===== src/rtl/sram_arb_pkg.sv =====
// sram_arb_pkg: shared types and constants for the SRAM arbiter slice.
//   ADDR_W / DATA_W : SRAM geometry (16 words x 8 bits)
//   req_id_e        : requester identity (REQ_A = 0, REQ_B = 1)
//   cmd_t           : packed command {we, addr, wdata}
//   resp_t          : pending read response {valid, id}
//   sat_inc8        : saturating 8-bit increment for the optional perf counters
package sram_arb_pkg;

  localparam int ADDR_W = 4;
  localparam int DATA_W = 8;

  typedef enum logic {
    REQ_A = 1'b0,
    REQ_B = 1'b1
  } req_id_e;

  typedef struct packed {
    logic              we;
    logic [ADDR_W-1:0] addr;
    logic [DATA_W-1:0] wdata;
  } cmd_t;

  typedef struct packed {
    logic    valid;
    req_id_e id;
  } resp_t;

  function automatic logic [7:0] sat_inc8(input logic [7:0] v);
    return (v == 8'hFF) ? v : v + 8'd1;
  endfunction

endpackage


===== src/rtl/sram_arbiter_if.sv =====
// sram_arbiter_if: bundles both requester command ports and the SRAM pins.
//   Requester A/B: req, we, addr, wdata (to arbiter); gnt, rvalid (from arbiter)
//   rdata  : shared read data, qualified by a_rvalid / b_rvalid
//   mem_*  : SRAM en/we/addr/din (from arbiter), dout (from SRAM)
// Modports:
//   slave  : the arbiter's view
//   master : the environment's view (requesters plus the SRAM macro)
interface sram_arbiter_if;
  import sram_arb_pkg::*;

  logic              a_req;
  logic              a_we;
  logic [ADDR_W-1:0] a_addr;
  logic [DATA_W-1:0] a_wdata;
  logic              a_gnt;
  logic              a_rvalid;

  logic              b_req;
  logic              b_we;
  logic [ADDR_W-1:0] b_addr;
  logic [DATA_W-1:0] b_wdata;
  logic              b_gnt;
  logic              b_rvalid;

  logic [DATA_W-1:0] rdata;

  logic              mem_en;
  logic              mem_we;
  logic [ADDR_W-1:0] mem_addr;
  logic [DATA_W-1:0] mem_din;
  logic [DATA_W-1:0] mem_dout;

  modport slave (
    input  a_req, a_we, a_addr, a_wdata,
    input  b_req, b_we, b_addr, b_wdata,
    input  mem_dout,
    output a_gnt, a_rvalid, b_gnt, b_rvalid, rdata,
    output mem_en, mem_we, mem_addr, mem_din
  );

  modport master (
    output a_req, a_we, a_addr, a_wdata,
    output b_req, b_we, b_addr, b_wdata,
    output mem_dout,
    input  a_gnt, a_rvalid, b_gnt, b_rvalid, rdata,
    input  mem_en, mem_we, mem_addr, mem_din
  );

endinterface


===== src/rtl/sram_arbiter_rr_arb2.sv =====
// rr_arb2: combinational two-way round-robin picker.
//   req_i  : request vector, bit 0 = A, bit 1 = B
//   last_i : 1 when B won the most recent grant
//   gnt_o  : one-hot grant (or zero when nothing requests)
// A lone requester always wins; on a conflict the port that did not win last
// time is chosen.
module rr_arb2 (
  input  logic [1:0] req_i,
  input  logic       last_i,
  output logic [1:0] gnt_o
);

  assign gnt_o[0] = req_i[0] & (~req_i[1] |  last_i);
  assign gnt_o[1] = req_i[1] & (~req_i[0] | ~last_i);

endmodule


===== src/rtl/sram_arbiter.sv =====
// sram_arbiter: shares one 16x8 synchronous SRAM between requesters A and B.
// Ports:
//   clk, rst : clock and synchronous active-high reset
//   bus      : sram_arbiter_if.slave (requester ports + SRAM pins)
//   a_cnt, b_cnt, conflict_cnt : saturating 8-bit grant/conflict counters,
//              present only when SRAM_ARB_PERF_EN is defined
// Grants are combinational from req; the SRAM pins mux from the winning
// port and are zero when idle. Read data is the SRAM's registered dout,
// steered by a one-entry pending-response register.
module sram_arbiter
  import sram_arb_pkg::*;
(
  input  logic                 clk,
  input  logic                 rst,
  sram_arbiter_if.slave        bus
`ifdef SRAM_ARB_PERF_EN
  ,
  output logic [7:0]           a_cnt,
  output logic [7:0]           b_cnt,
  output logic [7:0]           conflict_cnt
`endif
);

  logic [1:0] req_vec;
  logic [1:0] pick;
  logic [1:0] gnt;
  logic       last_b_q, last_b_d;
  resp_t      resp_q, resp_d;
  cmd_t       a_cmd, b_cmd, sel_cmd;

  assign req_vec = {bus.b_req, bus.a_req};
  assign a_cmd   = '{we: bus.a_we, addr: bus.a_addr, wdata: bus.a_wdata};
  assign b_cmd   = '{we: bus.b_we, addr: bus.b_addr, wdata: bus.b_wdata};

  rr_arb2 u_rr_arb2 (
    .req_i  (req_vec),
    .last_i (last_b_q),
    .gnt_o  (pick)
  );

  // Nothing may reach the SRAM while reset is asserted.
  assign gnt = rst ? 2'b00 : pick;

  always_comb begin
    sel_cmd  = '0;
    last_b_d = last_b_q;
    if (gnt[0]) begin
      sel_cmd = a_cmd;
    end else if (gnt[1]) begin
      sel_cmd = b_cmd;
    end
    if (|gnt) begin
      last_b_d = gnt[1];
    end
    resp_d.valid = (|gnt) & ~sel_cmd.we;
    resp_d.id    = gnt[1] ? REQ_B : REQ_A;
  end

  always_ff @(posedge clk) begin
    if (rst) begin
      last_b_q <= 1'b1;
      resp_q   <= '{valid: 1'b0, id: REQ_A};
    end else begin
      last_b_q <= last_b_d;
      resp_q   <= resp_d;
    end
  end

  assign bus.a_gnt    = gnt[0];
  assign bus.b_gnt    = gnt[1];
  assign bus.mem_en   = |gnt;
  assign bus.mem_we   = sel_cmd.we;
  assign bus.mem_addr = sel_cmd.addr;
  assign bus.mem_din  = sel_cmd.wdata;
  assign bus.rdata    = bus.mem_dout;

  // Gating with rst drops a read that was granted just before reset: its
  // response register has not been cleared yet during the reset cycle.
  assign bus.a_rvalid = resp_q.valid & (resp_q.id == REQ_A) & ~rst;
  assign bus.b_rvalid = resp_q.valid & (resp_q.id == REQ_B) & ~rst;

`ifdef SRAM_ARB_PERF_EN
  logic [7:0] a_cnt_q, b_cnt_q, conflict_cnt_q;

  always_ff @(posedge clk) begin
    if (rst) begin
      a_cnt_q        <= 8'd0;
      b_cnt_q        <= 8'd0;
      conflict_cnt_q <= 8'd0;
    end else begin
      if (gnt[0])   a_cnt_q        <= sat_inc8(a_cnt_q);
      if (gnt[1])   b_cnt_q        <= sat_inc8(b_cnt_q);
      if (&req_vec) conflict_cnt_q <= sat_inc8(conflict_cnt_q);
    end
  end

  assign a_cnt        = a_cnt_q;
  assign b_cnt        = b_cnt_q;
  assign conflict_cnt = conflict_cnt_q;
`endif

endmodule


===== src/flat_wrapper.sv =====
// flat-port wrapper written by rule: the top's interface ports become plain ports
module sram_arbiter_flat import sram_arb_pkg::*;
  (clk, rst, bus_a_req, bus_a_we, bus_a_addr, bus_a_wdata, bus_b_req, bus_b_we, bus_b_addr, bus_b_wdata, bus_mem_dout, bus_a_gnt, bus_a_rvalid, bus_b_gnt, bus_b_rvalid, bus_rdata, bus_mem_en, bus_mem_we, bus_mem_addr, bus_mem_din);
  sram_arbiter_if bus_i ();
  input  logic clk;
  input  logic rst;
  input wire logic [$bits(bus_i.a_req)-1:0] bus_a_req;
  input wire logic [$bits(bus_i.a_we)-1:0] bus_a_we;
  input wire logic [$bits(bus_i.a_addr)-1:0] bus_a_addr;
  input wire logic [$bits(bus_i.a_wdata)-1:0] bus_a_wdata;
  input wire logic [$bits(bus_i.b_req)-1:0] bus_b_req;
  input wire logic [$bits(bus_i.b_we)-1:0] bus_b_we;
  input wire logic [$bits(bus_i.b_addr)-1:0] bus_b_addr;
  input wire logic [$bits(bus_i.b_wdata)-1:0] bus_b_wdata;
  input wire logic [$bits(bus_i.mem_dout)-1:0] bus_mem_dout;
  output wire logic [$bits(bus_i.a_gnt)-1:0] bus_a_gnt;
  output wire logic [$bits(bus_i.a_rvalid)-1:0] bus_a_rvalid;
  output wire logic [$bits(bus_i.b_gnt)-1:0] bus_b_gnt;
  output wire logic [$bits(bus_i.b_rvalid)-1:0] bus_b_rvalid;
  output wire logic [$bits(bus_i.rdata)-1:0] bus_rdata;
  output wire logic [$bits(bus_i.mem_en)-1:0] bus_mem_en;
  output wire logic [$bits(bus_i.mem_we)-1:0] bus_mem_we;
  output wire logic [$bits(bus_i.mem_addr)-1:0] bus_mem_addr;
  output wire logic [$bits(bus_i.mem_din)-1:0] bus_mem_din;
  assign bus_i.a_req = bus_a_req;
  assign bus_i.a_we = bus_a_we;
  assign bus_i.a_addr = bus_a_addr;
  assign bus_i.a_wdata = bus_a_wdata;
  assign bus_i.b_req = bus_b_req;
  assign bus_i.b_we = bus_b_we;
  assign bus_i.b_addr = bus_b_addr;
  assign bus_i.b_wdata = bus_b_wdata;
  assign bus_i.mem_dout = bus_mem_dout;
  assign bus_a_gnt = bus_i.a_gnt;
  assign bus_a_rvalid = bus_i.a_rvalid;
  assign bus_b_gnt = bus_i.b_gnt;
  assign bus_b_rvalid = bus_i.b_rvalid;
  assign bus_rdata = bus_i.rdata;
  assign bus_mem_en = bus_i.mem_en;
  assign bus_mem_we = bus_i.mem_we;
  assign bus_mem_addr = bus_i.mem_addr;
  assign bus_mem_din = bus_i.mem_din;
  sram_arbiter u_core (.clk(clk), .rst(rst), .bus(bus_i));
endmodule

===== config.mk =====
export PLATFORM = asap7
export DESIGN_NAME = sram_arbiter_flat
export DESIGN_NICKNAME = d
export VERILOG_FILES = /design/src/rtl/sram_arb_pkg.sv /design/src/rtl/sram_arbiter_if.sv /design/src/rtl/sram_arbiter_rr_arb2.sv /design/src/rtl/sram_arbiter.sv /design/src/flat_wrapper.sv
export SDC_FILE = /design/constraint.sdc
export NUM_CORES = 1
export LEC_CHECK = 0
export BUFFER_PORTS_ARGS = -buffer_cell BUFx2_ASAP7_75t_R
export CORE_MARGIN = 2
export CORE_UTILIZATION = 29
export CORNER = BC
export DETAILED_ROUTE_END_ITERATION = 8
export PLACE_DENSITY = 0.79
export SYNTH_ARGS = -nofsm -noshare
export SYNTH_HDL_FRONTEND = slang
export SYNTH_HIERARCHICAL = 1
export SYNTH_MINIMUM_KEEP_SIZE = 0
export SYNTH_SLANG_ARGS = --single-unit

===== constraint.sdc =====
# times in ps, capacitances in fF
create_clock -name clk -period 170 [get_ports clk]
set_input_delay 34 -clock clk [delete_from_list [all_inputs] [get_ports clk]]
set_output_delay 34 -clock clk [all_outputs]
set_load 0.5 [all_outputs]

Word-level counts from Yosys, hierarchy flattened
Index checks and enable logic that the tools add are counted.
{"block": "op_classes", "addsub": 0, "n_mul": 0, "div": 0, "order_cmp": 0, "eq_ne": 0, "shift": 0, "mux": 4, "bitwise": 15, "n_reduce_logical": 1}
{"op": "2-to-1 mux 13 bit", "n": 2}
{"op": "AND 1 bit", "n": 7}
{"op": "inverter 1 bit", "n": 6}
{"op": "2-to-1 mux 2 bit", "n": 1}
{"op": "OR 1 bit", "n": 2}
{"op": "OR reduction 2 bit", "n": 1}
{"op": "2-to-1 mux 1 bit", "n": 1}
{"block": "totals", "ff_bits": 3, "latch_bits": 0, "ramBits": 0, "mem_bits_ro": 0, "inputBits": 38, "out_inout_bits": 26, "wordCells": 23, "n_memories": 0}

Depth between registers and ports, before layout
Gate-level depths: netlist of the first run.
{"block": "logic_depth", "word_depth": 8, "depth_mapped": 5, "depth_no_buf": 4}

Hierarchy
Netlist of the first run, hierarchy kept.
{"module": "sram_arbiter", "instances": 1, "cells_per_inst": 43, "area_each_um2": 4.666, "seq_area_each_um2": 0.875}
{"module": "rr_arb2", "instances": 1, "cells_per_inst": 3, "area_each_um2": 0.277, "seq_area_each_um2": 0.000}

Least setup slack after synthesis of the first run
No wires, ideal clock.
{"block": "synth_timing", "path_type": "register to output", "start": "reg u_core.last_b_q", "end": "out bus_mem_addr[0]", "arrival_time_ps": 127.6, "required_time_ps": 136.0, "slack_ps": 8.4, "stages_incl_launch_ff": 6, "path_buffers": 1, "cell_sequence": "DFFHQNx1 -> INVx1 -> OA21x2 -> NOR2x1 -> BUFx3 -> AO32x1"}
{"block": "synth_via", "word_cells_on_any_way": 8, "classes_between": "mux: 3; bitwise: 5"}
{"element": "from (decl)", "line_no": "sram_arbiter.sv:27", "rtl": "logic last_b_q, last_b_d;"}
{"element": "from (signal assigned)", "line_no": "sram_arbiter.sv:64", "rtl": "last_b_q <= last_b_d;"}
{"element": "OR 1 bit", "line_no": "sram_arbiter_rr_arb2.sv:13", "rtl": "assign gnt_o[0] = req_i[0] & (~req_i[1] | last_i);"}
{"element": "AND 1 bit", "line_no": "sram_arbiter_rr_arb2.sv:13"}
{"element": "named net u_core.pick[0]", "line_no": "sram_arbiter.sv:25", "rtl": "logic [1:0] pick;"}
{"element": "2-to-1 mux 2 bit", "line_no": "sram_arbiter.sv:42", "rtl": "assign gnt = rst ? 2'b00 : pick;"}
{"element": "2-to-1 mux 13 bit", "line_no": "sram_arbiter.sv:47", "rtl": "if (gnt[0]) begin"}
{"element": "to (decl)", "line_no": "flat_wrapper.sv:23", "rtl": "output wire logic [$bits(bus_i.mem_addr)-1:0] bus_mem_addr;"}
The timed path passes the listed nets, and every way through them passes these cells.

Final worst setup path of the first run
{"block": "layout_timing", "start": "reg u_core.last_b_q", "end": "out bus_mem_din[6]"}
{"block": "layout_via", "word_cells_on_any_way": 8, "classes_between": "mux: 3; bitwise: 5"}
{"element": "OR 1 bit", "line_no": "sram_arbiter_rr_arb2.sv:13"}
{"element": "AND 1 bit", "line_no": "sram_arbiter_rr_arb2.sv:13"}
{"element": "named net u_core.pick[0]", "line_no": "sram_arbiter.sv:25"}
{"element": "2-to-1 mux 2 bit", "line_no": "sram_arbiter.sv:42"}
{"element": "2-to-1 mux 13 bit", "line_no": "sram_arbiter.sv:47"}
{"element": "to (decl)", "line_no": "flat_wrapper.sv:24", "rtl": "output wire logic [$bits(bus_i.mem_din)-1:0] bus_mem_din;"}
The timed path passes the listed nets, and every way through them passes these cells.

==> metrics.md, run 1 <==
| Metric | Value |
|---|---|
| Antenna Cells | 0 |
| GRT Total Usage | 0.0441 |
| Synth area leaders | AO32x1 (33%), DFFHQNx1 (18%), BUFx2 (13%) |
| GPL Wtd Cong | 0.520 |
| Min-delay worst type | in -> reg |
| Core Rows | 14 |
| Die width | slightly above 8 um |
| Setup violations, final | 15 |
| Core area | 15.3 um^2 |
| Largest fanout on the critical path | 14 |
| Failing checks | negative setup slack |
| Outcome | complete, but fails checks |
| Slew headroom | 0.929 |
| Routed Antenna Nets | 0 |
| Overall power | about 0.14 mW |
| Final period utilization | 1.15 |
| Family with the most delay on the worst path | compound AO/OA/AOI/OAI gates |
| Post-synthesis cell count | between 40 and 50 |
| Max-cap violations | 0 |
| Share of layout cells above drive strength 1 | 0.705 |
| Fin cells | ~120 |
| Final Hold Viols | 0 |
| Yosys cell types | 15 |
| Final Critical Period | 196 ps |
| Mean area per synthesized cell | roughly 0.11 um^2 |
| GR Overflow Total | 0 |
| Clk_skew | between 0.6 and 0.7 ps |
| Syn. warnings | 34 |
| Hold Buf Count CTS | 0 |
| Cell area after synthesis | slightly below 5 um^2 |
| PD cells | between 10000 and 15000 nW/um^2 |
| Fin area | about 9.8 um^2 |
| #FFs+latches synth | 3 |
| RSZ-0062 raised after global routing | true |
| Area Growth Syn to Fin | 97.9% |
| Worst path buffer plus inverter count | 3 |
| Clock Sinks | 3 |
| Most frequent cell after synthesis | AO32x1 |
| Via count | 678 |
| H-tree depth reported by CTS | 1 |
| Setup ws final | -25.9 ps |
| Max Slew Vio Count | 0 |
| First-pass GRT wire length | about 360 um |
| Fraction of registers with async set/reset | 0 |
| Die H | slightly above 8 um |
| Iter 0 DRT Violations | 20 |
| CP Data Arrival Time | 162 ps |
| TritonCTS clock tree | done |
| Die area | around 66 um^2 |
| Top post-synthesis cells by count | AO32x1 (14), BUFx2 (9), INVx1 (5) |
| FMAX | between 5000 and 6000 MHz |
| Root buffer cell | BUFx2 |
| CP max stage delay | between 30 and 40 ps |
| DRC | 0 |
| Slew @ Worst Pin | about 23 ps |
| Max rail drop VDD | 0.00287 V |
| Nets | approximately 130 |
| Startpoint Class | flop |
| Final Core Density | 0.639 |
| Yosys top cell area share | 0.330 |
| Placed cell areas | 8.73 um^2 |
| Filler Cells Inserted | between 90 and 100 |
| Leakage | around 6 nW |
| Clk buf depth | 2 |
| Largest net degree at the start of global routing | 16 |
| DR vias/cell | about 5.5 |
| Seq/Total Area, Yosys | 0.177 |
| Critical path's slowest cell | DFFHQNx1 |
| Initial Util | 0.323 |
| I/O Pins | 64 |
| Yosys top cell by area | AO32x1 |
| Post-Syn Nets | 84 |
| Vias in the first global route | slightly below 700 |
| First-pass iteration count of the detailed router | 2 |
| Critical path class | reg -> out |
| Detailed Place HPWL | just over 200 um |
| PortBufs | 47 |
| Clock insertion delay at the later pin of the skew report | ~25 ps |
| Cts bufs inserted | 3 |
| Total length of routed wires | around 240 um |
| Clock transition at the registers of the reported paths | 7 ps |
| Main synth FF type | DFFHQNx1 |
| Cell total after placement | approximately 120 |
| WP data required | about 140 ps |
| CP Cell Sequence | INVx1, OA21x2, NOR2x1, BUFx6f, AO32x1, BUFx3 |
| Drt wl/cell | 1.98 um |
| CP endpoint kind | output pin |
area by class of cell:
| type | instances | area [um^2] | share of cell area |
|---|---|---|---|
| timing repair buffer | 56 | 4.68 | 0.478 |
| clock buffer | 4 | 0.292 | 0.0298 |
| tap | 28 | 0.816 | 0.0835 |
| multi-input combinational | 25 | 2.77 | 0.283 |
| inverter | 7 | 0.350 | 0.0358 |
| sequential | 3 | 0.875 | 0.0894 |
cells by family after synthesis:
logic type | share of synthesized area
buffers and inverters | 0.274
AOI/OAI and AO/OA | 0.395
and+or+nand+nor | 0.153
DFF | 0.177
repair_timing:
action	CTS	global route
setup buffers	2	0
setup endpoints to repair	16	16
gates cloned	2	0
pin swaps	2	1
gates resized for setup	17	4
endpoints found under the hold margin	0	0
routing by layer:
layer | wire (um) | share of wire | vias to the layer above | global-route usage
M1 | - | - | 265 | -
M4 | 49 | 0.20 | 36 | 0.0528
M6 | 0 | 0 | 0 | 0.000929
M5 | 36 | 0.15 | 2 | 0.0404
M3 | 89 | 0.36 | 69 | 0.0669
M7 | 0 | 0 | - | 0
M2 | 68 | 0.28 | 306 | 0.0643
power by group:
group | switching, mW | internal [mW] | total, mW | leakage (nW)
registers | 0.000930 | 0.0289 | 0.0298 | 0.460
logic | 0.0227 | 0.0407 | 0.0634 | 5.48
clock network | 0.0140 | 0.0307 | 0.0446 | 0.174
path summary, 6_finish.rpt:
check / slack [ps] / end / depth (start not counted) / from
min: 26 / u_core/resp_q[1] / 3 / bus_a_we
max: -26 / bus_mem_din[6] / 6 / u_core/last_b_q
max reg2reg: 35 / u_core/resp_q[1] / 6 / u_core/last_b_q
min reg2reg: 67 / u_core/last_b_q / 3 / u_core/last_b_q
metrics by stage:
| stage | setup slack [ps] | setup TNS (ps) | hold slack, ps |
|---|---|---|---|
| floorplan | 8.44 | 0 | 40.1 |
| global placement | 0.139 | 0 | 53.1 |
| detailed placement | -0.343 | -0.496 | 53.2 |
| CTS | -24.6 | -337 | 26.2 |
| global route | -30.3 | -408 | 26.2 |
| finish | -25.9 | -333 | 26.4 |
worst min-delay path, stage by stage:
cell	delay, ps
BUFx2	11
INVx1	4
AO32x1	13
registers in the layout, indices dropped and copies added (netlist names):
name,cells
u_core/last_b_q,1
u_core/resp_q,2
cell usage in the layout, fill, tap and decap left out, types with 2 or more instances in the layout:
master    Yosys  final
BUFx2         9     35
BUFx3         1     21
AO32x1       14     14
INVx1         5      5
BUFx6f        0      4
DFFHQNx1      3      3
AND2x4        1      2
OA21x2        2      2
NOR2x1        2      2
OR3x1         2      2
Note: power is estimated with default switching activity, not from simulation.
==> inputs of run 2 (changes only) <==
--- a/config.mk
+++ b/config.mk
@@ -5,12 +5,14 @@
 export SDC_FILE = /design/constraint.sdc
 export NUM_CORES = 1
 export LEC_CHECK = 0
+export ABC_AREA = 1
 export BUFFER_PORTS_ARGS = -buffer_cell BUFx2_ASAP7_75t_R
+export CORE_ASPECT_RATIO = 1.25
 export CORE_MARGIN = 2
-export CORE_UTILIZATION = 29
+export CORE_UTILIZATION = 35
 export CORNER = BC
 export DETAILED_ROUTE_END_ITERATION = 8
-export PLACE_DENSITY = 0.79
+export PLACE_DENSITY = 0.78
 export SYNTH_ARGS = -nofsm -noshare
 export SYNTH_HDL_FRONTEND = slang
 export SYNTH_HIERARCHICAL = 1
==> constraint.sdc (replaced) <==
# times in ps, capacitances in fF
create_clock -name clk -period 170 [get_ports clk]
set_input_delay 34 -clock clk [delete_from_list [all_inputs] [get_ports clk]]
set_output_delay 34 -clock clk [all_outputs]
set_load 5 [all_outputs]
==> metrics.md, run 2 <==
| Metric | Value |
|---|---|
| Outcome | complete, but fails checks |
| Failing checks | negative setup slack |
| Final Critical Period | 206 ps (+10.5 ps) |
| CP Launch Point | u_core/last_b_q |
| Core Rows | 18 (+4) |
| FMAX | 4850 MHz (-5.1%) |
| Initial Util | 0.382 (+0.0587) |
| Critical path class | reg -> out |
| Final Hold Viols | 0 (unchanged) |
| Detailed Place HPWL | 233 um (+16%) |
| CP Depth | 7 (+1) |
| Filler Cells Inserted | 116 (+20%) |
| Main synth FF type | DFFHQNx1 |
| WP data required | 136 ps (about the same) |
| Min-delay worst type | in -> reg |
| Setup violations, final | 16 (+1) |
| Synth area leaders | NOR2x1 (18%), AO22x2 (17%), DFFHQNx1 (11%) |
| Core area | 19.9 um^2 (+30%) |
| Hold Buf Count CTS | 0 (unchanged) |
| Slew headroom | 0.867 (-0.0616) |
| Nets | 169 (+26%) |
| CP Cell Sequence | INVx2, INVx2, AOI21x1, BUFx3, NOR2x1, AO22x1, BUFx3 |
| Final period utilization | 1.21 (+0.0615) |
| Cell total after placement | 157 (+37%) |
| Die width | 8.17 um (+0.52%) |
| Max-cap violations | 0 (unchanged) |
| Post-synthesis cell count | 79 (+72%) |
| GR Overflow Total | 0 (unchanged) |
| GPL Wtd Cong | 0.504 (-2.9%) |
| Leakage | 8.39 nW (+37%) |
| Routed Antenna Nets | 0 (unchanged) |
| Area Growth Syn to Fin | 78.9% |
| Most frequent cells in the layout | BUFx2 (35), INVx1 (16), BUFx3 (14) |
| Most frequent cell after synthesis | INVx1 |
| Setup ws final | -36.4 ps (-10.5 ps) |
| DR vias/cell | 4.87 (-12%) |
| Family with the most delay on the worst path | buffers and inverters |
| Max FFs per register | 2 (unchanged) |
| #FFs+latches synth | 3 (unchanged) |
| CP Data Arrival Time | 172 ps (+10 ps) |
| Seq/Total Area, Yosys | 0.115 (-0.0620) |
| Iter 0 DRT Violations | 6 (-70%) |
| Drt wl/cell | 1.70 um (-14%) |
| I/O Pins | 64 (unchanged) |
| Max Slew Vio Count | 0 (unchanged) |
| Antenna Cells | 0 (unchanged) |
| R2R Path Start | u_core/last_b_q |
| Compound-Gate Fraction of Synth Area | 0.282 (-0.114) |
| First-pass iteration count of the detailed router | 2 (unchanged) |
| DRC | 0 (unchanged) |
| Via count | 809 (+19%) |
| CP endpoint kind | output pin |
| Top post-synthesis cells by count | INVx1 (17), NOR2x1 (16), AO22x2 (9) |
| Critical Path End | bus_mem_din[1] |
| Yosys top cell by area | NOR2x1 |
| Post-synthesis xor/xnor area fraction | 0 (unchanged) |
| Die area | 75.3 um^2 (+14%) |
| Fraction of registers with async set/reset | 0 (unchanged) |
| Clock Sinks | 3 (unchanged) |
| Mean area per synthesized cell | 0.0963 um^2 (-10%) |
| Yosys top cell area share | 0.184 (-0.146) |
| R2r setup slk | 18 ps (-17 ps) |
| Commonest non-fill, non-tap cell in the layout | BUFx2 |
| Die H | 9.21 um (+13%) |
| Cell area after synthesis | 7.61 um^2 (+54%) |
| Clk_skew | 0.981 ps (+0.323 ps) |
| Yosys cell types | 19 (+4) |
| Share of layout cells above drive strength 1 | 0.654 (-0.0514) |
| Largest fanout on the critical path | 6 (-8) |
| Post-Syn Nets | 117 (+39%) |
| Worst reg2reg path endpoint | u_core/resp_q[1] |
| Largest net degree at the start of global routing | 8 (-8) |
| M3 wire len | 106 um (+19%) |
| Max rail drop VDD | 0.00274 V (-4.8%) |
| Worst path buffer plus inverter count | 4 (+1) |
| Overall power | 0.183 mW (+33%) |
| Slew @ Worst Pin | 42.5 ps (+19.7 ps) |
| Biggest regs | u_core/resp_q (2), u_core/last_b_q (1) |
| Synthesized-area fraction occupied by adder cells | 0 (unchanged) |
| Startpoint Class | flop |
| Syn. warnings | 34 (unchanged) |
| Clk buf depth | 2 (unchanged) |
| Vias in the first global route | 790 (+16%) |
| Worst Reg-to-Reg Cells | 8 (+2) |
| Reg with most FFs | u_core/resp_q |
| Simple-Gate Fraction of Synth Area | 0.305 (+0.151) |
| H-tree depth reported by CTS | 1 (unchanged) |
| RSZ-0062 raised after global routing | true |
| WL M2 | 106 um (+56%) |
| TritonCTS clock tree | done |
| Total length of routed wires | 283 um (+16%) |
| PortBufs | 47 (unchanged) |
| M4 wire len | 48 um (-2.0%) |
| Fin cells | 166 (+35%) |
| PD cells | 13400 nW/um^2 (-4.6%) |
| Largest family of logic cells by synthesized area | simple AND/OR/NAND/NOR gates |
| First-pass GRT wire length | 425 um (+18%) |
| GRT Total Usage | 0.0457 (+0.00156) |
| Clock insertion delay at the later pin of the skew report | 26 ps (about the same) |
| CP max stage delay | 37 ps (about the same) |
| Clock transition at the registers of the reported paths | 8 ps (about the same) |
| Setup slack at placement | -14.1 ps (-13.8 ps) |
| Cts bufs inserted | 3 (unchanged) |
| Critical path's slowest cell | DFFHQNx1 |
| Root buffer cell | BUFx2 |
run 2: what timing repair did:
| item | 4_1_cts | 5_1_grt |
|---|---|---|
| gates cloned | 3 | 0 |
| setup endpoints to repair | 16 | 16 |
| endpoints found under the hold margin | 0 | 0 |
| setup buffers | 2 | 0 |
| resized for setup | 42 | 4 |
| pin swaps | 11 | 6 |
run 2: where the power goes:
part / leakage (nW) / switching, mW / internal, mW
sequential: 0.457 / 0.000824 / 0.0290
clock: 0.174 / 0.0156 / 0.0307
combinational: 7.76 / 0.0545 / 0.0522
run 2: cells by family after synthesis:
family                 Yosys count
and+or+nand+nor                 25
DFF                              3
AOI/OAI and AO/OA               16
buffers and inverters           35
run 2: worst min-delay path by stage:
stage / cells past startpoint / slack, ps / end / startpoint
after detailed placement: 2 / 49 / u_core/resp_q[0] / rst
after floorplan: 1 / 30 / u_core/resp_q[0] / rst
final: 2 / 25 / u_core/resp_q[0] / rst
after global routing: 2 / 24 / u_core/resp_q[0] / rst
after CTS: 2 / 25 / u_core/resp_q[0] / rst
after global placement: 2 / 49 / u_core/resp_q[0] / rst
run 2: metal layers:
layer,up-vias,GRT usage,share of wire
M7,-,0,0
M6,0,0,0
M5,2,0.0284,0.078
M4,33,0.0374,0.17
M3,63,0.0764,0.37
M2,375,0.0859,0.37
M1,336,-,-
run 2: through the flow:
step,hold WS [ps],util,TNS (ps),area (um^2)
floorplan,30.4,-,0,7.61
CTS,25.3,0.671,-473,13.4
global route,24.2,0.683,-609,13.6
global placement,48.9,0.584,-152,11.6
detailed placement,49.0,0.584,-174,11.6
finish,25.0,0.683,-496,13.6
run 2: area by class of cell:
type                            instances  area [um^2]  share of cell area
Inverter                               23         1.18              0.0867
Sequential cell                         3        0.875              0.0642
Tap cell                               36         1.05              0.0771
Timing Repair Buffer                   57         5.23               0.384
Multi-Input combinational cell         43         4.99               0.366
Clock buffer                            4        0.292              0.0214
==> inputs of run 3 (changes only) <==
--- a/config.mk
+++ b/config.mk
@@ -12,7 +12,7 @@
 export CORE_UTILIZATION = 35
 export CORNER = BC
 export DETAILED_ROUTE_END_ITERATION = 8
-export PLACE_DENSITY = 0.78
+export PLACE_DENSITY = 0.8
 export SYNTH_ARGS = -nofsm -noshare
 export SYNTH_HDL_FRONTEND = slang
 export SYNTH_HIERARCHICAL = 1
==> constraint.sdc (replaced) <==
# times in ps, capacitances in fF
create_clock -name clk -period 232 [get_ports clk]
set_input_delay 46.4 -clock clk [delete_from_list [all_inputs] [get_ports clk]]
set_output_delay 46.4 -clock clk [all_outputs]
set_load 5 [all_outputs]
==> metrics.md, run 3 (synthesized netlist as in run 2, its figures left out) <==
| Metric | Value |
|---|---|
| I/O Pins | 64 (unchanged) |
| Initial Util | 0.382 (unchanged) |
| First-pass iteration count of the detailed router | 2 (unchanged) |
| Max Slew Vio Count | 0 (unchanged) |
| Root buffer cell | BUFx2 |
| WP data required | 186 ps (+50 ps) |
| RSZ-0062 raised after global routing | false |
| PortBufs | 47 (unchanged) |
| Pint | 0.0706 mW (-37%) |
| Combinational Power Share | 0.528 (-0.056) |
| Clock Sinks | 3 (unchanged) |
| GRT Total Usage | 0.0381 (-0.00762) |
| Critical path class | reg -> out |
| Core Rows | 18 (unchanged) |
| CP Data Arrival Time | 178 ps (+5 ps) |
| CP max stage delay | 37 ps (about the same) |
| Reg with most FFs | u_core/resp_q |
| Die H | 9.21 um (unchanged) |
| Iter 0 DRT Violations | 9 (+3) |
| Biggest regs | u_core/resp_q (2), u_core/last_b_q (1) |
| Final Hold Viols | 0 (unchanged) |
| Max rail drop VDD | 0.00200 V (-27%) |
| Hold Buf Count CTS | 0 (unchanged) |
| PD cells | 10100 nW/um^2 (-25%) |
| Worst path buffer plus inverter count | 4 (unchanged) |
| Via count | 710 (-12%) |
| Family with the most delay on the worst path | buffers and inverters |
| Min-delay worst type | in -> reg |
| Drt wl/cell | 1.53 um (-10%) |
| Worst Reg-to-Reg Cells | 7 (-1) |
| Die area | 75.3 um^2 (unchanged) |
| Clock transition at the registers of the reported paths | 8 ps (about the same) |
| Final Critical Period | approximately 220 ps |
| Slew @ Worst Pin | 44.6 ps (+2.10 ps) |
| Slew headroom | 0.860 (-0.00656) |
| Final Core Density | 0.580 (-0.102) |
| Nets | 159 (-5.9%) |
| Antenna Cells | 0 (unchanged) |
| FMAX | around 4500 MHz |
| Die width | 8.17 um (unchanged) |
| Area Growth Syn to Fin | 52.1% |
| Max-cap violations | 0 (unchanged) |
| Commonest non-fill, non-tap cell in the layout | BUFx2 |
| CP endpoint kind | output pin |
| Setup_tns | 0 ps (+496 ps) |
| Share of layout cells above drive strength 1 | 0.600 (-0.0538) |
| Most common cell on crit path | INVx2 |
| Cts bufs inserted | 3 (unchanged) |
| Detailed Place HPWL | 222 um (-5.0%) |
| GPL Wtd Cong | 0.498 (-1.3%) |
| Clock insertion delay at the later pin of the skew report | 25 ps (about the same) |
| H-tree depth reported by CTS | 1 (unchanged) |
| CP Cell Sequence | INVx2, INVx2, AOI21x1, BUFx6f, NOR2x1, AO22x2, BUFx2 |
| Clk_skew | 0.945 ps (-0.0356 ps) |
| Worst hold path cell count | 2 (unchanged) |
| Outcome | completed |
| Most frequent cells in the layout | BUFx2 (51), INVx1 (16), NOR2x1 (15) |
| DR vias/cell | 4.55 (-6.6%) |
| Setup violations, final | 0 (-16) |
| Largest net degree at the start of global routing | 14 (+6) |
| Switching share of power | 0.395 (+0.00682) |
| Routed Antenna Nets | 0 (unchanged) |
| Vias in the first global route | 721 (-8.7%) |
| TritonCTS clock tree | done |
| Max FFs per register | 2 (unchanged) |
| Total length of routed wires | 239 um (-16%) |
| Clock power frac | 0.285 (+0.032) |
| Leakage | 6.19 nW (-26%) |
| P_sw | 0.0461 mW (-35%) |
| Largest fanout on the critical path | 12 (+6) |
| Critical path's slowest cell | DFFHQNx1 |
| CP Depth | 7 (unchanged) |
| Startpoint Class | flop |
| Core area | 19.9 um^2 (unchanged) |
| Seq pwr share | 0.187 (+0.024) |
| First-pass GRT wire length | 361 um (-15%) |
| Clk buf depth | 2 (unchanged) |
| GR Overflow Total | 0 (unchanged) |
| Final period utilization | 0.966 |
| DRC | 0 (unchanged) |
==> run 3: cell count changes in the layout (fill, tap and decap cells not counted), sizes merged <==
cell,before,now
BUF,61,53
NOR2,19,17
==> run 3: layout make-up <==
cell class,count,area [um^2]
timing repair buffer,49,3.66
tap,36,1.05
clock buffer,4,0.292
inverter,23,1.18
sequential,3,0.875
multi-input combinational,41,4.52
fill,137,8.37
==> run 3: timing repair <==
action / in CTS / in global routing
resized for setup: 0 / 2
setup buffers: 0 / 1
setup endpoints to repair: 0 / 12
==> run 3: path summary, 6_finish.rpt <==
| kind | from | end | slack, ps |
|---|---|---|---|
| max | u_core/last_b_q | bus_mem_din[7] | 8 |
| min | rst | u_core/resp_q[0] | 38 |
| max reg2reg | u_core/last_b_q | u_core/resp_q[1] | 103 |
| min reg2reg | u_core/last_b_q | u_core/last_b_q | 50 |
==> run 3: worst reg2reg max path: stages, from the launching register on <==
cell and delay (ps):
DFFHQNx1 37, INVx2 11, INVx2 6, AOI21x1 23
INVx5 10, NAND2x1 10, NOR2x1 11, NOR3x1 9
==> run 3: metrics by stage <==
stage / hold slack [ps] / power, mW / area, um^2 / worst slack (ps) / cells
6_report: 38.0 / 0.117 / 11.6 / 7.82 / 156
5_1_grt: 37.6 / 0.121 / 11.6 / 2.08 / 156
2_1_floorplan: 42.8 / 0.0715 / 7.61 / 48.7 / 79
4_1_cts: 36.2 / 0.116 / 11.4 / 2.40 / 155
3_5_place_dp: 52.0 / 0.0832 / 11.1 / 17.0 / 151
3_3_place_gp: 51.3 / 0.0825 / 11.1 / 19.4 / 151
==> run 3: layer usage <==
metal  track usage  routed length, um  vias up  share of wire
M4          0.0341                 41       27           0.17
M3          0.0568                 77       52           0.32
M2          0.0785                102      310           0.43
M6         0.00164                  0        0              0
M1               -                  -      315              -
M7               0                  0        -              0
M5          0.0209                 18        6          0.075
==> run 3: power groups by stage <==
stage          Sequential, mW  Clock, mW  Combinational (mW)
4_1_cts                0.0217     0.0335              0.0612
5_1_grt                0.0218     0.0352              0.0642
3_3_place_gp           0.0221          0              0.0605
2_1_floorplan          0.0220          0              0.0495
6_report               0.0218     0.0333              0.0616
3_5_place_dp           0.0221          0              0.0612
